--- src/rtl/synch_fifo_pkg.sv ---
// synch_fifo_param shared definitions.
// Sizing helpers and read-mode selectors.
package synch_fifo_pkg;

  localparam int FIFO_STD  = 0;
  localparam int FIFO_FWFT = 1;

  function automatic int clog2(input int v);
    int r;
    r = 0;
    for (int i = 0; i < 31; i++) begin
      if ((1 << i) < v) r = i + 1;
    end
    return r;
  endfunction

  // Counter must hold 0..DEPTH inclusive
  function automatic int cnt_w(input int depth);
    return clog2(depth + 1);
  endfunction

  function automatic int ptr_w(input int depth);
    return (clog2(depth) < 1) ? 1 : clog2(depth);
  endfunction

endpackage

--- src/rtl/synch_fifo_mem.sv ---
// synch_fifo_param storage array.
// One sync write port, one async read port.
module synch_fifo_mem #(
  parameter int WIDTH = 16,
  parameter int DEPTH = 8,
  parameter int PTR_W = 3
) (
  input  logic             clk,
  input  logic             i_wr_en,
  input  logic [PTR_W-1:0] i_wr_addr,
  input  logic [WIDTH-1:0] i_wr_data,
  input  logic [PTR_W-1:0] i_rd_addr,
  output logic [WIDTH-1:0] o_rd_data
);

  logic [WIDTH-1:0] r_mem [DEPTH];

  // Store the accepted word; contents survive reset
  always_ff @(posedge clk) begin
    if (i_wr_en) r_mem[i_wr_addr] <= i_wr_data;
  end

  assign o_rd_data = r_mem[i_rd_addr];

endmodule

--- src/rtl/synch_fifo_param.sv ---
// synch_fifo_param: parametrised single-clock FIFO.
// Std/FWFT read, thresholds, sticky errors, flush.
module synch_fifo_param
  import synch_fifo_pkg::*;
#(
  parameter int WIDTH    = 16,
  parameter int DEPTH    = 8,
  parameter int FWFT     = FIFO_STD,
  parameter int AF_LEVEL = DEPTH - 2,
  parameter int AE_LEVEL = 2,
  parameter int CNT_W    = cnt_w(DEPTH)
) (
  input  logic             clk,
  input  logic             reset,
  input  logic             flush,
  input  logic             wr_en0,
  input  logic [WIDTH-1:0] write_data,
  input  logic             rd_en0,
  output logic [WIDTH-1:0] read_data,
  output logic             rd_valid,
  output logic             full,
  output logic             empty,
  output logic             full_nxt,
  output logic             empty_nxt,
  output logic             almost_full,
  output logic             almost_empty,
  output logic [CNT_W-1:0] room_avail,
  output logic [CNT_W-1:0] data_avail,
  output logic             overflow,
  output logic             underflow
);

  localparam int PW = ptr_w(DEPTH);
  localparam logic [PW-1:0] LAST = PW'(DEPTH - 1);
  localparam logic [CNT_W-1:0] FULLC = CNT_W'(DEPTH);

  logic [PW-1:0]    r_wr_ptr;
  logic [PW-1:0]    r_rd_ptr;
  logic [PW-1:0]    w_wr_ptr_nxt;
  logic [PW-1:0]    w_rd_ptr_nxt;
  logic [CNT_W-1:0] r_cnt;
  logic [CNT_W-1:0] r_room;
  logic [CNT_W-1:0] w_cnt_nxt;
  logic             r_full;
  logic             r_empty;
  logic             r_afull;
  logic             r_aempty;
  logic             r_ovf;
  logic             r_unf;
  logic             w_clr;
  logic             w_wr_acc;
  logic             w_rd_acc;
  logic             w_mem_we;
  logic             w_af_nxt;
  logic             w_ae_nxt;
  logic [WIDTH-1:0] w_mem_rd;

  function automatic logic [PW-1:0] inc(
    input logic [PW-1:0] p
  );
    return (p == LAST) ? '0 : p + PW'(1);
  endfunction

  assign w_clr    = reset | flush;
  assign w_wr_acc = wr_en0 & ~r_full;
  assign w_rd_acc = rd_en0 & ~r_empty;
  // A clearing cycle drops any in-flight write
  assign w_mem_we = w_wr_acc & ~w_clr;

  synch_fifo_mem #(
    .WIDTH (WIDTH),
    .DEPTH (DEPTH),
    .PTR_W (PW)
  ) u_mem (
    .clk       (clk),
    .i_wr_en   (w_mem_we),
    .i_wr_addr (r_wr_ptr),
    .i_wr_data (write_data),
    .i_rd_addr (r_rd_ptr),
    .o_rd_data (w_mem_rd)
  );

  // Next-state occupancy and pointers
  always_comb begin
    w_cnt_nxt    = r_cnt;
    w_wr_ptr_nxt = r_wr_ptr;
    w_rd_ptr_nxt = r_rd_ptr;
    if (w_clr) begin
      w_cnt_nxt    = '0;
      w_wr_ptr_nxt = '0;
      w_rd_ptr_nxt = '0;
    end else begin
      if (w_wr_acc) w_wr_ptr_nxt = inc(r_wr_ptr);
      if (w_rd_acc) w_rd_ptr_nxt = inc(r_rd_ptr);
      case ({w_wr_acc, w_rd_acc})
        2'b10:   w_cnt_nxt = r_cnt + CNT_W'(1);
        2'b01:   w_cnt_nxt = r_cnt - CNT_W'(1);
        default: w_cnt_nxt = r_cnt;
      endcase
    end
  end

  assign full_nxt  = (w_cnt_nxt == FULLC);
  assign empty_nxt = (w_cnt_nxt == '0);
  assign w_af_nxt  = int'(w_cnt_nxt) >= AF_LEVEL;
  assign w_ae_nxt  = int'(w_cnt_nxt) <= AE_LEVEL;

  // Pointers, counters and flags
  always_ff @(posedge clk) begin
    if (reset) begin
      r_wr_ptr <= '0;
      r_rd_ptr <= '0;
      r_cnt    <= '0;
      r_room   <= FULLC;
      r_full   <= 1'b0;
      r_empty  <= 1'b1;
      r_afull  <= 1'b0;
      r_aempty <= 1'b1;
      r_ovf    <= 1'b0;
      r_unf    <= 1'b0;
    end else begin
      r_wr_ptr <= w_wr_ptr_nxt;
      r_rd_ptr <= w_rd_ptr_nxt;
      r_cnt    <= w_cnt_nxt;
      r_room   <= FULLC - w_cnt_nxt;
      r_full   <= full_nxt;
      r_empty  <= empty_nxt;
      r_afull  <= w_af_nxt;
      r_aempty <= w_ae_nxt;
      if (flush) begin
        r_ovf <= 1'b0;
        r_unf <= 1'b0;
      end else begin
        if (wr_en0 & r_full)  r_ovf <= 1'b1;
        if (rd_en0 & r_empty) r_unf <= 1'b1;
      end
    end
  end

  assign full         = r_full;
  assign empty        = r_empty;
  assign almost_full  = r_afull;
  assign almost_empty = r_aempty;
  assign data_avail   = r_cnt;
  assign room_avail   = r_room;
  assign overflow     = r_ovf;
  assign underflow    = r_unf;

  if (FWFT == FIFO_FWFT) begin : g_fwft
    assign read_data = r_empty ? '0 : w_mem_rd;
    assign rd_valid  = ~r_empty;
  end else begin : g_std
    logic [WIDTH-1:0] r_rd_data;
    logic             r_rd_valid;

    // Registered pop word; valid pulses one cycle
    always_ff @(posedge clk) begin
      if (reset) begin
        r_rd_data  <= '0;
        r_rd_valid <= 1'b0;
      end else if (flush) begin
        r_rd_valid <= 1'b0;
      end else begin
        r_rd_valid <= w_rd_acc;
        if (w_rd_acc) r_rd_data <= w_mem_rd;
      end
    end

    assign read_data = r_rd_data;
    assign rd_valid  = r_rd_valid;
  end

endmodule

--- config.mk ---
export PLATFORM = asap7
export DESIGN_NAME = synch_fifo_param
export DESIGN_NICKNAME = d
export VERILOG_FILES = /design/src/rtl/synch_fifo_pkg.sv /design/src/rtl/synch_fifo_mem.sv /design/src/rtl/synch_fifo_param.sv
export SDC_FILE = /design/constraint.sdc
export NUM_CORES = 1
export LEC_CHECK = 0
export ABC_AREA = 1
export BUFFER_PORTS_ARGS = -buffer_cell BUFx3_ASAP7_75t_R
export CAP_MARGIN = 20
export CORE_MARGIN = 3
export CORE_UTILIZATION = 44
export CORNER = WC
export DETAILED_ROUTE_END_ITERATION = 7
export PLACE_DENSITY = 0.68
export SETUP_SLACK_MARGIN = 5.0
export SKIP_CTS_REPAIR_TIMING = 1
export SYNTH_ARGS = -nofsm -noshare
export SYNTH_HDL_FRONTEND = slang
export SYNTH_SLANG_ARGS = --single-unit
export TNS_END_PERCENT = 100
--- constraint.sdc ---
# times in ps, capacitances in fF
create_clock -name clk -period 490 [get_ports clk]
set_clock_uncertainty 20 [all_clocks]
set_input_delay 24.5 -clock clk [delete_from_list [all_inputs] [get_ports clk]]
set_output_delay 24.5 -clock clk [all_outputs]
set_load 1 [all_outputs]
==> flow_summary.yaml, run 1 <==
die:
  die_area_um2: 479
  coreArea_um2: 244
  die_h_um: 21.9
  pin_count: 54
  row_count: 57
  floorplan.die.width_um: 21.9
  initial_core_util: 0.456
setup_path:
  r2r-end: "room_avail[3]"
  worstSetupEndpointType: "flip-flop"
  critical_path.max_fanout: 4
  worst-endpoint-arrival_ps: 685
  critPathRequiredTime_ps: 579
  rrSetupSlack_ps: -105
  critical_path_class: "flip-flop to flip-flop"
  cp-start-kind: "flip-flop"
  worstReg2RegStart: "empty"
  reg2regPathDepth: 16
drt:
  routed-via-count: 7223
  viasPerCell: 6.57
  drt-m2-wl_um: 914
  drc: 0
  drt_wl_total_um: 2170
  detailroute.wirelength.m3_um: 1080
  detail_route.first_pass.iterations: 4
  postRouteAntennaNets: 0
  drtIter0Drc: 151
  routed_wl_per_cell_um: 1.97
  detailroute.wirelength.m4_um: 119
power:
  p_total_uw: 774
  leakage_uw: 1.79
  powerDensity_mw_per_mm2: 5980
  ir_worst_vdd_mv: 2.20
grt:
  globalRouteTotalUtil: 0.0533
  grt_first_pass_wirelength_um: 3300
  via_count_of_the_first_global_routing_pass: 6266
  total_gr_overflow: 0
  grt_start_max_net_pins: 64
worst_hold_path:
  hold_path.class: "primary input to flip-flop"
  worst_hold_path.num_cells: 5
  worst_hold_path.endpoint: "u_mem.r_mem[4][3]"
  hold_startpoint: "write_data[3]"
cells_and_area:
  area_of_combinational_cells_with_multiple_inputs_um2: 55.7
  layout.nets: 997
  area_delta_synth_final_pct: 16.5
  layout_cell_share_with_drive_strength_beyond_1: 0.396
  num-fill-cells: 1263
  antenna_cells: 0
  finish.instance_area_um2: 129
  ff_latch_area_um2: 47.9
synth:
  synth_largest_type_area_fraction: 0.431
  netlist.top_cell.by_area: "DFFHQNx1_ASAP7_75t_R"
  synth_area_um2: 111
  yosys_warnings: 1
  postSynth.asyncResetShare: 0
  gate_count_post_synth: 835
  synth-seq-cells: 164
  average_cell_area_after_synthesis_um2: 0.133
  ys_top_cells_by_area: "DFFHQNx1_ASAP7_75t_R, OA21x2_ASAP7_75t_R, NOR2x1_ASAP7_75t_R"
  ys_seq_area_frac: 0.431
  net_count_synth: 857
  yosys_most_used_dff: "DFFHQNx1_ASAP7_75t_R"
  synth_cell_types: 29
timing:
  setup_violations: 3
  worst_slack_ps: -105
  time_the_worst_path_needs_with_i_o_delays_and_setup_ps: 595
  rsz0062_at_grt: "yes"
  max_freq_ghz: 1.68
  max_slew_margin: 0.452
  timing.final.hold_violations: 0
  tightestPinTransition_ps: 175
  final_max_slew_viol_count: 0
  post-route-period-util: 1.22
placed_design:
  dpl_cell_area_um2: 117
  detailed_place_hpwl_um: 1380
  gpl.final_weighted_congestion: 0.521
  buffer_ports.inserted: 53
job:
  maxCapViolCount: 0
clock_tree:
  cts-htree-levels: 4
  clkTransAtPathRegs_ps: 26
  cts.sink_count: 164
  maximum_clock_insertion_buffer_count: 2
  clock-root-buffer: "BUFx4_ASAP7_75t_R"
  tritoncts: "built"
  worstSkewPairLatency_ps: 125
  cts-buffers-inserted: 17
run_status:
  violated_checks: "setup timing"
  status: "complete, but fails checks"
-- routing by layer --
metal,track usage,up-vias,part of all wire
M1,-,3019,-
M2,0.119,3963,0.42
M3,0.107,191,0.50
M4,0.0152,50,0.055
M5,0.0164,0,0.027
M6,0,0,0
M7,0,-,0
-- layout make-up --
| class | count | share of cell area |
|---|---|---|
| clock buffer | 25 | 0.0399 |
| sequential | 164 | 0.370 |
| timing repair buffer | 176 | 0.113 |
| tap | 114 | 0.0257 |
| clock inverter | 5 | 0.00282 |
| inverter | 50 | 0.0184 |
| multi-input combinational | 566 | 0.430 |
-- critical path, stage by stage (launching register included) --
cell and delay (ps):
DFFHQNx1_ASAP7_75t_R 93, NAND2x2_ASAP7_75t_R 33, INVx3_ASAP7_75t_R 19, NAND2x2_ASAP7_75t_R 21, FAx1_ASAP7_75t_R 69, INVx1_ASAP7_75t_R 24
AOI21x1_ASAP7_75t_R 22, NAND2x1_ASAP7_75t_R 25, NAND2x2_ASAP7_75t_R 30, NOR2x2_ASAP7_75t_R 24, BUFx2_ASAP7_75t_R 32, BUFx3_ASAP7_75t_R 25
BUFx3_ASAP7_75t_R 26, BUFx6f_ASAP7_75t_R 24, BUFx6f_ASAP7_75t_R 23, BUFx6f_ASAP7_75t_R 23, XOR2x2_ASAP7_75t_R 46
-- cell usage after synthesis (2+ instances only) --
master,count
AND2x2_ASAP7_75t_R,6
BUFx3_ASAP7_75t_R,12
NOR3x1_ASAP7_75t_R,2
NAND2x2_ASAP7_75t_R,3
AOI21x1_ASAP7_75t_R,51
BUFx12f_ASAP7_75t_R,3
XOR2x2_ASAP7_75t_R,3
OAI21x1_ASAP7_75t_R,20
BUFx2_ASAP7_75t_R,32
BUFx6f_ASAP7_75t_R,8
AND3x1_ASAP7_75t_R,5
NOR2x1_ASAP7_75t_R,120
INVx1_ASAP7_75t_R,47
AO21x2_ASAP7_75t_R,10
OR3x1_ASAP7_75t_R,2
AO21x1_ASAP7_75t_R,78
INVx2_ASAP7_75t_R,2
OR4x2_ASAP7_75t_R,3
DFFHQNx1_ASAP7_75t_R,164
NAND2x1_ASAP7_75t_R,108
OA21x2_ASAP7_75t_R,144
AND5x2_ASAP7_75t_R,3
NOR2x2_ASAP7_75t_R,3
-- where the power goes --
part           total (µW)  internal (µW)  switching (µW)
combinational         121           68.2            51.5
sequential            365            349            15.6
clock                 288            175             113
total                 774            592             180
-- per-stage QoR --
step	std cells	setup TNS (ps)	util	setup slack (ps)	hold slack [ps]
after floorplan	835	-5.66	-	-5.66	17.2
after global placement	978	0	0.480	9.49	53.5
after detailed placement	978	0	0.480	4.01	53.8
after CTS	1008	-267	0.503	-134	-80.4
after global routing	1100	-383	0.531	-129	3.93
final	1100	-311	0.531	-105	7.71
-- flip-flops by register name (all words and copies together), names as in the netlist --
| register | flops |
|---|---|
| rd_valid | 1 |
| underflow | 1 |
| r_wr_ptr | 3 |
| data_avail | 4 |
| room_avail | 3 |
| empty | 1 |
| read_data | 16 |
| almost_empty | 1 |
| overflow | 1 |
| r_rd_ptr | 3 |
| u_mem.r_mem | 128 |
| almost_full | 1 |
| full | 1 |
-- cells by family (layout without fill, tap and decap cells) --
| kind of cell | Yosys count | after routing | share of synthesized area |
|---|---|---|---|
| AO/OA/AOI/OAI | 304 | 304 | 0.279 |
| AND/OR/NAND/NOR | 258 | 258 | 0.215 |
| flip-flops | 164 | 164 | 0.431 |
| buffers and inverters | 105 | 256 | 0.0689 |
| XOR/XNOR | 3 | 3 | 0.00433 |
| adder cells (fa/ha/maj) | 1 | 1 | 0.00184 |
-- layout by cell type, fill, tap and decap left out, types with 6 or more instances in the layout --
cell and n:
BUFx3_ASAP7_75t_R 58, NAND2x1_ASAP7_75t_R 107, BUFx2_ASAP7_75t_R 103, BUFx5_ASAP7_75t_R 7
AO21x1_ASAP7_75t_R 78, AO21x2_ASAP7_75t_R 10, INVx3_ASAP7_75t_R 6, OAI21x1_ASAP7_75t_R 20
DFFHQNx1_ASAP7_75t_R 163, AND2x2_ASAP7_75t_R 6, INVx1_ASAP7_75t_R 46, BUFx6f_ASAP7_75t_R 9
OA21x2_ASAP7_75t_R 144, NOR2x1_ASAP7_75t_R 119, AOI21x1_ASAP7_75t_R 51, BUFx10_ASAP7_75t_R 19
-- worst max path at each step --
stage               startpoint             to  slack [ps]
floorplan                empty  room_avail[3]          -6
global placement         empty      empty_nxt           9
detailed placement       empty      empty_nxt           4
CTS                      empty      empty_nxt        -134
global route             empty      empty_nxt        -129
finish                   empty  room_avail[3]        -105
No activity file was read; power rests on OpenSTA's default activity.
==> run 2: changes to the inputs <==
--- a/config.mk
+++ b/config.mk
@@ -11,6 +11,7 @@
 export CORE_MARGIN = 3
 export CORE_UTILIZATION = 44
 export CORNER = WC
+export CTS_BUF_LIST = BUFx2_ASAP7_75t_R BUFx4_ASAP7_75t_R BUFx8_ASAP7_75t_R
 export DETAILED_ROUTE_END_ITERATION = 7
 export PLACE_DENSITY = 0.68
 export SETUP_SLACK_MARGIN = 5.0
==> constraint.sdc (replaced) <==
# times in ps, capacitances in fF
create_clock -name clk -period 490 [get_ports clk]
set_clock_uncertainty 20 [all_clocks]
set_input_delay 73.5 -clock clk [delete_from_list [all_inputs] [get_ports clk]]
set_output_delay 73.5 -clock clk [all_outputs]
set_load 1 [all_outputs]
==> flow_summary.yaml, run 2 (synthesized netlist as in run 1, its figures left out) <==
clock_tree:
  cts-htree-levels: 4
  tritoncts: "built"
  cts.sink_count: 164
  cts-buffers-inserted: 17
  worstSkewPairLatency_ps: 118
  clock-root-buffer: "BUFx4_ASAP7_75t_R"
  maximum_clock_insertion_buffer_count: 2
  clkTransAtPathRegs_ps: 28
cells_and_area:
  layout_common_cells: "DFFHQNx1_ASAP7_75t_R, OA21x2_ASAP7_75t_R, NOR2x1_ASAP7_75t_R, NAND2x1_ASAP7_75t_R, AO21x1_ASAP7_75t_R"
  final_common_cell: "DFFHQNx1_ASAP7_75t_R"
  largest_reg_flops: 128
  antenna_cells: 0
  finish.cell_count_without_fillers: 1068
  layout_cell_share_with_drive_strength_beyond_1: 0.375
  max_flop_register: "u_mem.r_mem"
  area_delta_synth_final_pct: 13.2
  utilization: 0.516
  finish.instance_area_um2: 126
  layout.nets: 963
timing:
  max_slew_margin: 0.451
  setup_violations: 2
  time_the_worst_path_needs_with_i_o_delays_and_setup_ps: 625
  max_freq_ghz: 1.60
  timing.final.hold_violations: 0
  post-route-period-util: 1.28
  rsz0062_at_grt: "yes"
  worst_slack_ps: -135
  final_max_slew_viol_count: 0
  tightestPinTransition_ps: 176
drt:
  drt-m2-wl_um: 931
  drtIter0Drc: 125
  detailroute.wirelength.m4_um: 140
  detail_route.first_pass.iterations: 4
  routed_wl_per_cell_um: 2.03
  drc: 0
  detailroute.wirelength.m3_um: 1030
  drt_wl_total_um: 2170
  postRouteAntennaNets: 0
  routed-via-count: 7193
  viasPerCell: 6.74
setup_path:
  critPathRequiredTime_ps: 397
  critical_path_class: "flip-flop to output port"
  worstSetupEndpointType: "output port"
  critical_path.max_fanout: 3
  worst-endpoint-arrival_ps: 531
  cp-start-kind: "flip-flop"
die:
  row_count: 57
  floorplan.die.width_um: 21.9
  initial_core_util: 0.456
  pin_count: 54
  die_h_um: 21.9
  die_area_um2: 479
  coreArea_um2: 244
run_status:
  status: "complete, but fails checks"
  violated_checks: "setup timing"
placed_design:
  numPlacedInstances: 992
  buffer_ports.inserted: 53
  dpl_cell_area_um2: 118
  detailed_place_hpwl_um: 1410
  gpl.final_weighted_congestion: 0.518
grt:
  grt_start_max_net_pins: 64
  m2_usage: 0.126
  grt_first_pass_wirelength_um: 3340
  busiest_layer: "M2"
  globalRouteTotalUtil: 0.0540
  total_gr_overflow: 0
  groute.layer.m3.usage: 0.102
  groute.layer.m4.usage: 0.0171
  via_count_of_the_first_global_routing_pass: 6193
power:
  leakage_uw: 1.71
  ir_worst_vdd_mv: 1.98
  powerDensity_mw_per_mm2: 5520
  p_total_uw: 694
worst_hold_path:
  hold_path.class: "primary input to flip-flop"
job:
  maxCapViolCount: 0
-- run 2: cell count changes in the layout (fill, tap and decap cells not counted), moves of 2 or more --
cell and change:
BUFx4f_ASAP7_75t_R -2, BUFx2_ASAP7_75t_R -32, BUFx10_ASAP7_75t_R -19, BUFx24_ASAP7_75t_R -2, BUFx5_ASAP7_75t_R -6, INVx2_ASAP7_75t_R +3
BUFx8_ASAP7_75t_R +16, BUFx6f_ASAP7_75t_R +3, BUFx3_ASAP7_75t_R +6
-- run 2: worst max-delay path, stage by stage, from the launching register on --
cell,delay [ps]
DFFHQNx1_ASAP7_75t_R,95
NAND2x2_ASAP7_75t_R,23
INVx3_ASAP7_75t_R,17
NAND2x2_ASAP7_75t_R,15
FAx1_ASAP7_75t_R,40
BUFx3_ASAP7_75t_R,41
OAI21x1_ASAP7_75t_R,16
NAND2x1_ASAP7_75t_R,25
AND2x2_ASAP7_75t_R,38
NOR2x2_ASAP7_75t_R,21
NOR2x2_ASAP7_75t_R,20
OA21x2_ASAP7_75t_R,33
BUFx3_ASAP7_75t_R,25
-- run 2: final timing paths --
kind	startpoint	to	slack, ps	cells past startpoint
worst max-delay path	empty	empty_nxt	-135	12
worst min-delay path	write_data[0]	u_mem.r_mem[5][0]	9	3
worst max register to register	empty	room_avail[2]	6	12
worst min register to register	u_mem.r_mem[0][7]	u_mem.r_mem[0][7]	78	2
-- run 2: layout make-up --
type / count / area [µm²]
fillers: 1249 / 118
multi-input cells: 566 / 55.7
flip-flops and latches: 164 / 47.9
repair buffers: 142 / 12.2
clock buffers: 23 / 3.34
well taps: 114 / 3.32
inverters: 50 / 2.38
clock inverters: 9 / 0.875
-- run 2: stage by stage --
step / worst slack [ps] / setup TNS (ps) / hold WS, ps
global route: -170 / -348 / 0.635
detailed placement: -13.7 / -25.8 / 77.1
global placement: -13.0 / -23.4 / 77.3
floorplan: -41.4 / -87.0 / 66.2
CTS: -144 / -286 / -26.4
finish: -135 / -267 / 8.77
-- run 2: per-layer routing --
| metal | part of all wire | up-vias |
|---|---|---|
| M1 | - | 2953 |
| M2 | 0.43 | 3907 |
| M3 | 0.48 | 275 |
| M4 | 0.065 | 58 |
| M5 | 0.028 | 0 |
| M6 | 0 | 0 |
| M7 | 0 | - |
-- run 2: power by group --
part / total [µW] / switching (µW) / internal (µW)
combinational: 114 / 50.0 / 63.0
sequential: 365 / 15.8 / 349
clock: 215 / 110 / 104
==> run 3: changes to the inputs <==
--- a/config.mk
+++ b/config.mk
@@ -13,10 +13,12 @@
 export CORNER = WC
 export CTS_BUF_LIST = BUFx2_ASAP7_75t_R BUFx4_ASAP7_75t_R BUFx8_ASAP7_75t_R
 export DETAILED_ROUTE_END_ITERATION = 7
-export PLACE_DENSITY = 0.68
+export PLACE_DENSITY = 0.65
 export SETUP_SLACK_MARGIN = 5.0
 export SKIP_CTS_REPAIR_TIMING = 1
 export SYNTH_ARGS = -nofsm -noshare
 export SYNTH_HDL_FRONTEND = slang
+export SYNTH_HIERARCHICAL = 1
+export SYNTH_MINIMUM_KEEP_SIZE = 0
 export SYNTH_SLANG_ARGS = --single-unit
 export TNS_END_PERCENT = 100
==> flow_summary.yaml, run 3 <==
run_status:
  status: "complete, but fails checks"
  violated_checks: "setup timing"
clock_tree:
  worstSkewPairLatency_ps: 118
  tritoncts: "built"
  clock-root-buffer: "BUFx4_ASAP7_75t_R"
  clkTransAtPathRegs_ps: 29
  maximum_clock_insertion_buffer_count: 2
  cts-htree-levels: 4
  cts.sink_count: 164
  cts-buffers-inserted: 17
power:
  pwr-share-comb: 0.159
  powerDensity_mw_per_mm2: 5510
  leakage_uw: 1.74
  power.share.sequential: 0.522
  intPower_uw: 514
  ir_worst_vdd_mv: 1.89
  p_total_uw: 704
  swShare: 0.268
  clockPowerShare: 0.319
  power.switching_uw: 189
cells_and_area:
  largest_reg_flops: 128
  antenna_cells: 0
  final_common_cell: "DFFHQNx1_ASAP7_75t_R"
  area_delta_synth_final_pct: 13.1
  max_flop_register: "u_mem/r_mem"
  layout_common_cells: "DFFHQNx1_ASAP7_75t_R, NAND2x1_ASAP7_75t_R, AOI21x1_ASAP7_75t_R, OA21x2_ASAP7_75t_R, NOR2x1_ASAP7_75t_R"
  layout.nets: 976
  layout_cell_share_with_drive_strength_beyond_1: 0.343
timing:
  setup_violations: 2
  rsz0062_at_grt: "yes"
  worst_slack_ps: -130
  final_max_slew_viol_count: 0
  hold_ws_ps: 5.35
  time_the_worst_path_needs_with_i_o_delays_and_setup_ps: 620
  timing.final.hold_violations: 0
  tightestPinTransition_ps: 228
  max_slew_margin: 0.286
  post-route-period-util: 1.27
  max_freq_ghz: 1.61
synth:
  ys_top_cells_by_area: "DFFHQNx1_ASAP7_75t_R, AOI21x1_ASAP7_75t_R, OA21x2_ASAP7_75t_R"
  ys_seq_area_frac: 0.424
  synth-seq-cells: 164
  synth.most_common_cell: "DFFHQNx1_ASAP7_75t_R"
  postSynth.asyncResetShare: 0
  average_cell_area_after_synthesis_um2: 0.133
  synth_compound_area_frac: 0.304
  synth_area_um2: 113
  synth_common_cells: "DFFHQNx1_ASAP7_75t_R, NAND2x1_ASAP7_75t_R, AOI21x1_ASAP7_75t_R, OA21x2_ASAP7_75t_R"
  gate_count_post_synth: 848
  yosys.area_share.xor_xnor: 0.00736
  net_count_synth: 870
  synth-simple-area-share: 0.183
  synth_largest_type_area_fraction: 0.424
  netlist.top_cell.by_area: "DFFHQNx1_ASAP7_75t_R"
  largest_family_of_logic_cells_by_synthesized_area: "compound AO/OA/AOI/OAI gates"
  yosys_most_used_dff: "DFFHQNx1_ASAP7_75t_R"
  yosys_warnings: 33
  synth_cell_types: 29
  synth_fa_ha_area_frac: 0.00181
drt:
  detail_route.first_pass.iterations: 4
  routed_wl_per_cell_um: 2.01
  routed-via-count: 7145
  drc: 0
  drt_wl_total_um: 2180
  drtIter0Drc: 115
  viasPerCell: 6.60
  postRouteAntennaNets: 0
worst_hold_path:
  worst_hold_path.num_cells: 3
  hold_path.class: "primary input to flip-flop"
job:
  maxCapViolCount: 0
setup_path:
  worst-endpoint-arrival_ps: 527
  critical_path_max_stage_delay_ps: 94
  critical_path.max_fanout: 3
  critical_path.cell_chain: "NAND2x2 -> INVx4 -> NAND2x2 -> FAx1 -> INVx1 -> OAI21x1 -> NAND2x1 -> AND2x4 -> NOR2x2 -> NOR2x2 -> OA21x2 -> BUFx3"
  worstSetupEndpointType: "output port"
  cp-start-kind: "flip-flop"
  critPathRequiredTime_ps: 397
  reg2regPathDepth: 12
  crit_slowest_cell: "DFFHQNx1_ASAP7_75t_R"
  critical_path_class: "flip-flop to output port"
die:
  floorplan.die.width_um: 22.0
  coreArea_um2: 250
  pin_count: 54
  die_area_um2: 485
  row_count: 58
  die_h_um: 22.0
  initial_core_util: 0.451
placed_design:
  gpl.final_weighted_congestion: 0.531
  detailed_place_hpwl_um: 1470
  buffer_ports.inserted: 53
grt:
  via_count_of_the_first_global_routing_pass: 6305
  grt_start_max_net_pins: 41
  globalRouteTotalUtil: 0.0535
  total_gr_overflow: 0
  grt_first_pass_wirelength_um: 3340
run 3: layer usage:
metal	GRT usage	vias to the layer above	wire [µm]
M7	0	-	0
M6	0	0	0
M5	0.0148	2	53
M4	0.0217	56	152
M3	0.0987	192	1020
M2	0.126	3928	951
M1	-	2967	-
run 3: power groups by stage:
stage                     combinational [µW]  clock [µW]  sequential, µW
after floorplan                         83.5           0             378
after global routing                     119         239             369
after CTS                                108         228             368
final                                    112         225             367
after detailed placement                 108           0             379
after global placement                   107           0             379
run 3: logic make-up after synthesis:
group                      after synthesis
DFF                                    164
AOI/OAI and AO/OA                      317
xor gates and xnor gates                 5
and+or+nand+nor                        222
buffers and inverters                  139
adders and majority gates                1
run 3: worst max-delay path, delay by kind of cell, from the launching register on:
| kind | cells | cell delay, ps |
|---|---|---|
| and+or+nand+nor | 6 | 157 |
| adders and majority gates | 1 | 32 |
| buffers and inverters | 3 | 69 |
| DFF | 1 | 94 |
| AOI/OAI and AO/OA | 2 | 55 |
run 3: final timing paths:
| kind | startpoint | endpoint | slack (ps) |
|---|---|---|---|
| setup / recovery | empty | empty_nxt | -130 |
| hold / removal | write_data[4] | u_mem/r_mem[0][4] | 5 |
| setup reg to reg | empty | almost_empty | 34 |
| hold reg to reg | r_wr_ptr[1] | r_wr_ptr[1] | 81 |
run 3: stage by stage:
| stage | cell area [µm²] | instances | worst slack (ps) | util | TNS (ps) |
|---|---|---|---|---|---|
| floorplan | 113 | 848 | -31.7 | - | -62.1 |
| global placement | 120 | 1007 | -10.4 | 0.479 | -20.7 |
| detailed placement | 120 | 1007 | -16.5 | 0.479 | -31.0 |
| CTS | 124 | 1039 | -145 | 0.497 | -288 |
| global route | 128 | 1083 | -157 | 0.510 | -311 |
| finish | 128 | 1083 | -130 | 0.510 | -257 |
run 3: layout make-up:
type                    count  area (µm²)
multi-input cells         545        56.1
well taps                 116        3.38
repair buffers            140        11.9
inverters                  86        4.07
flip-flops and latches    164        47.8
fillers                  1277         123
clock inverters            14        1.50
clock buffers              18        2.97
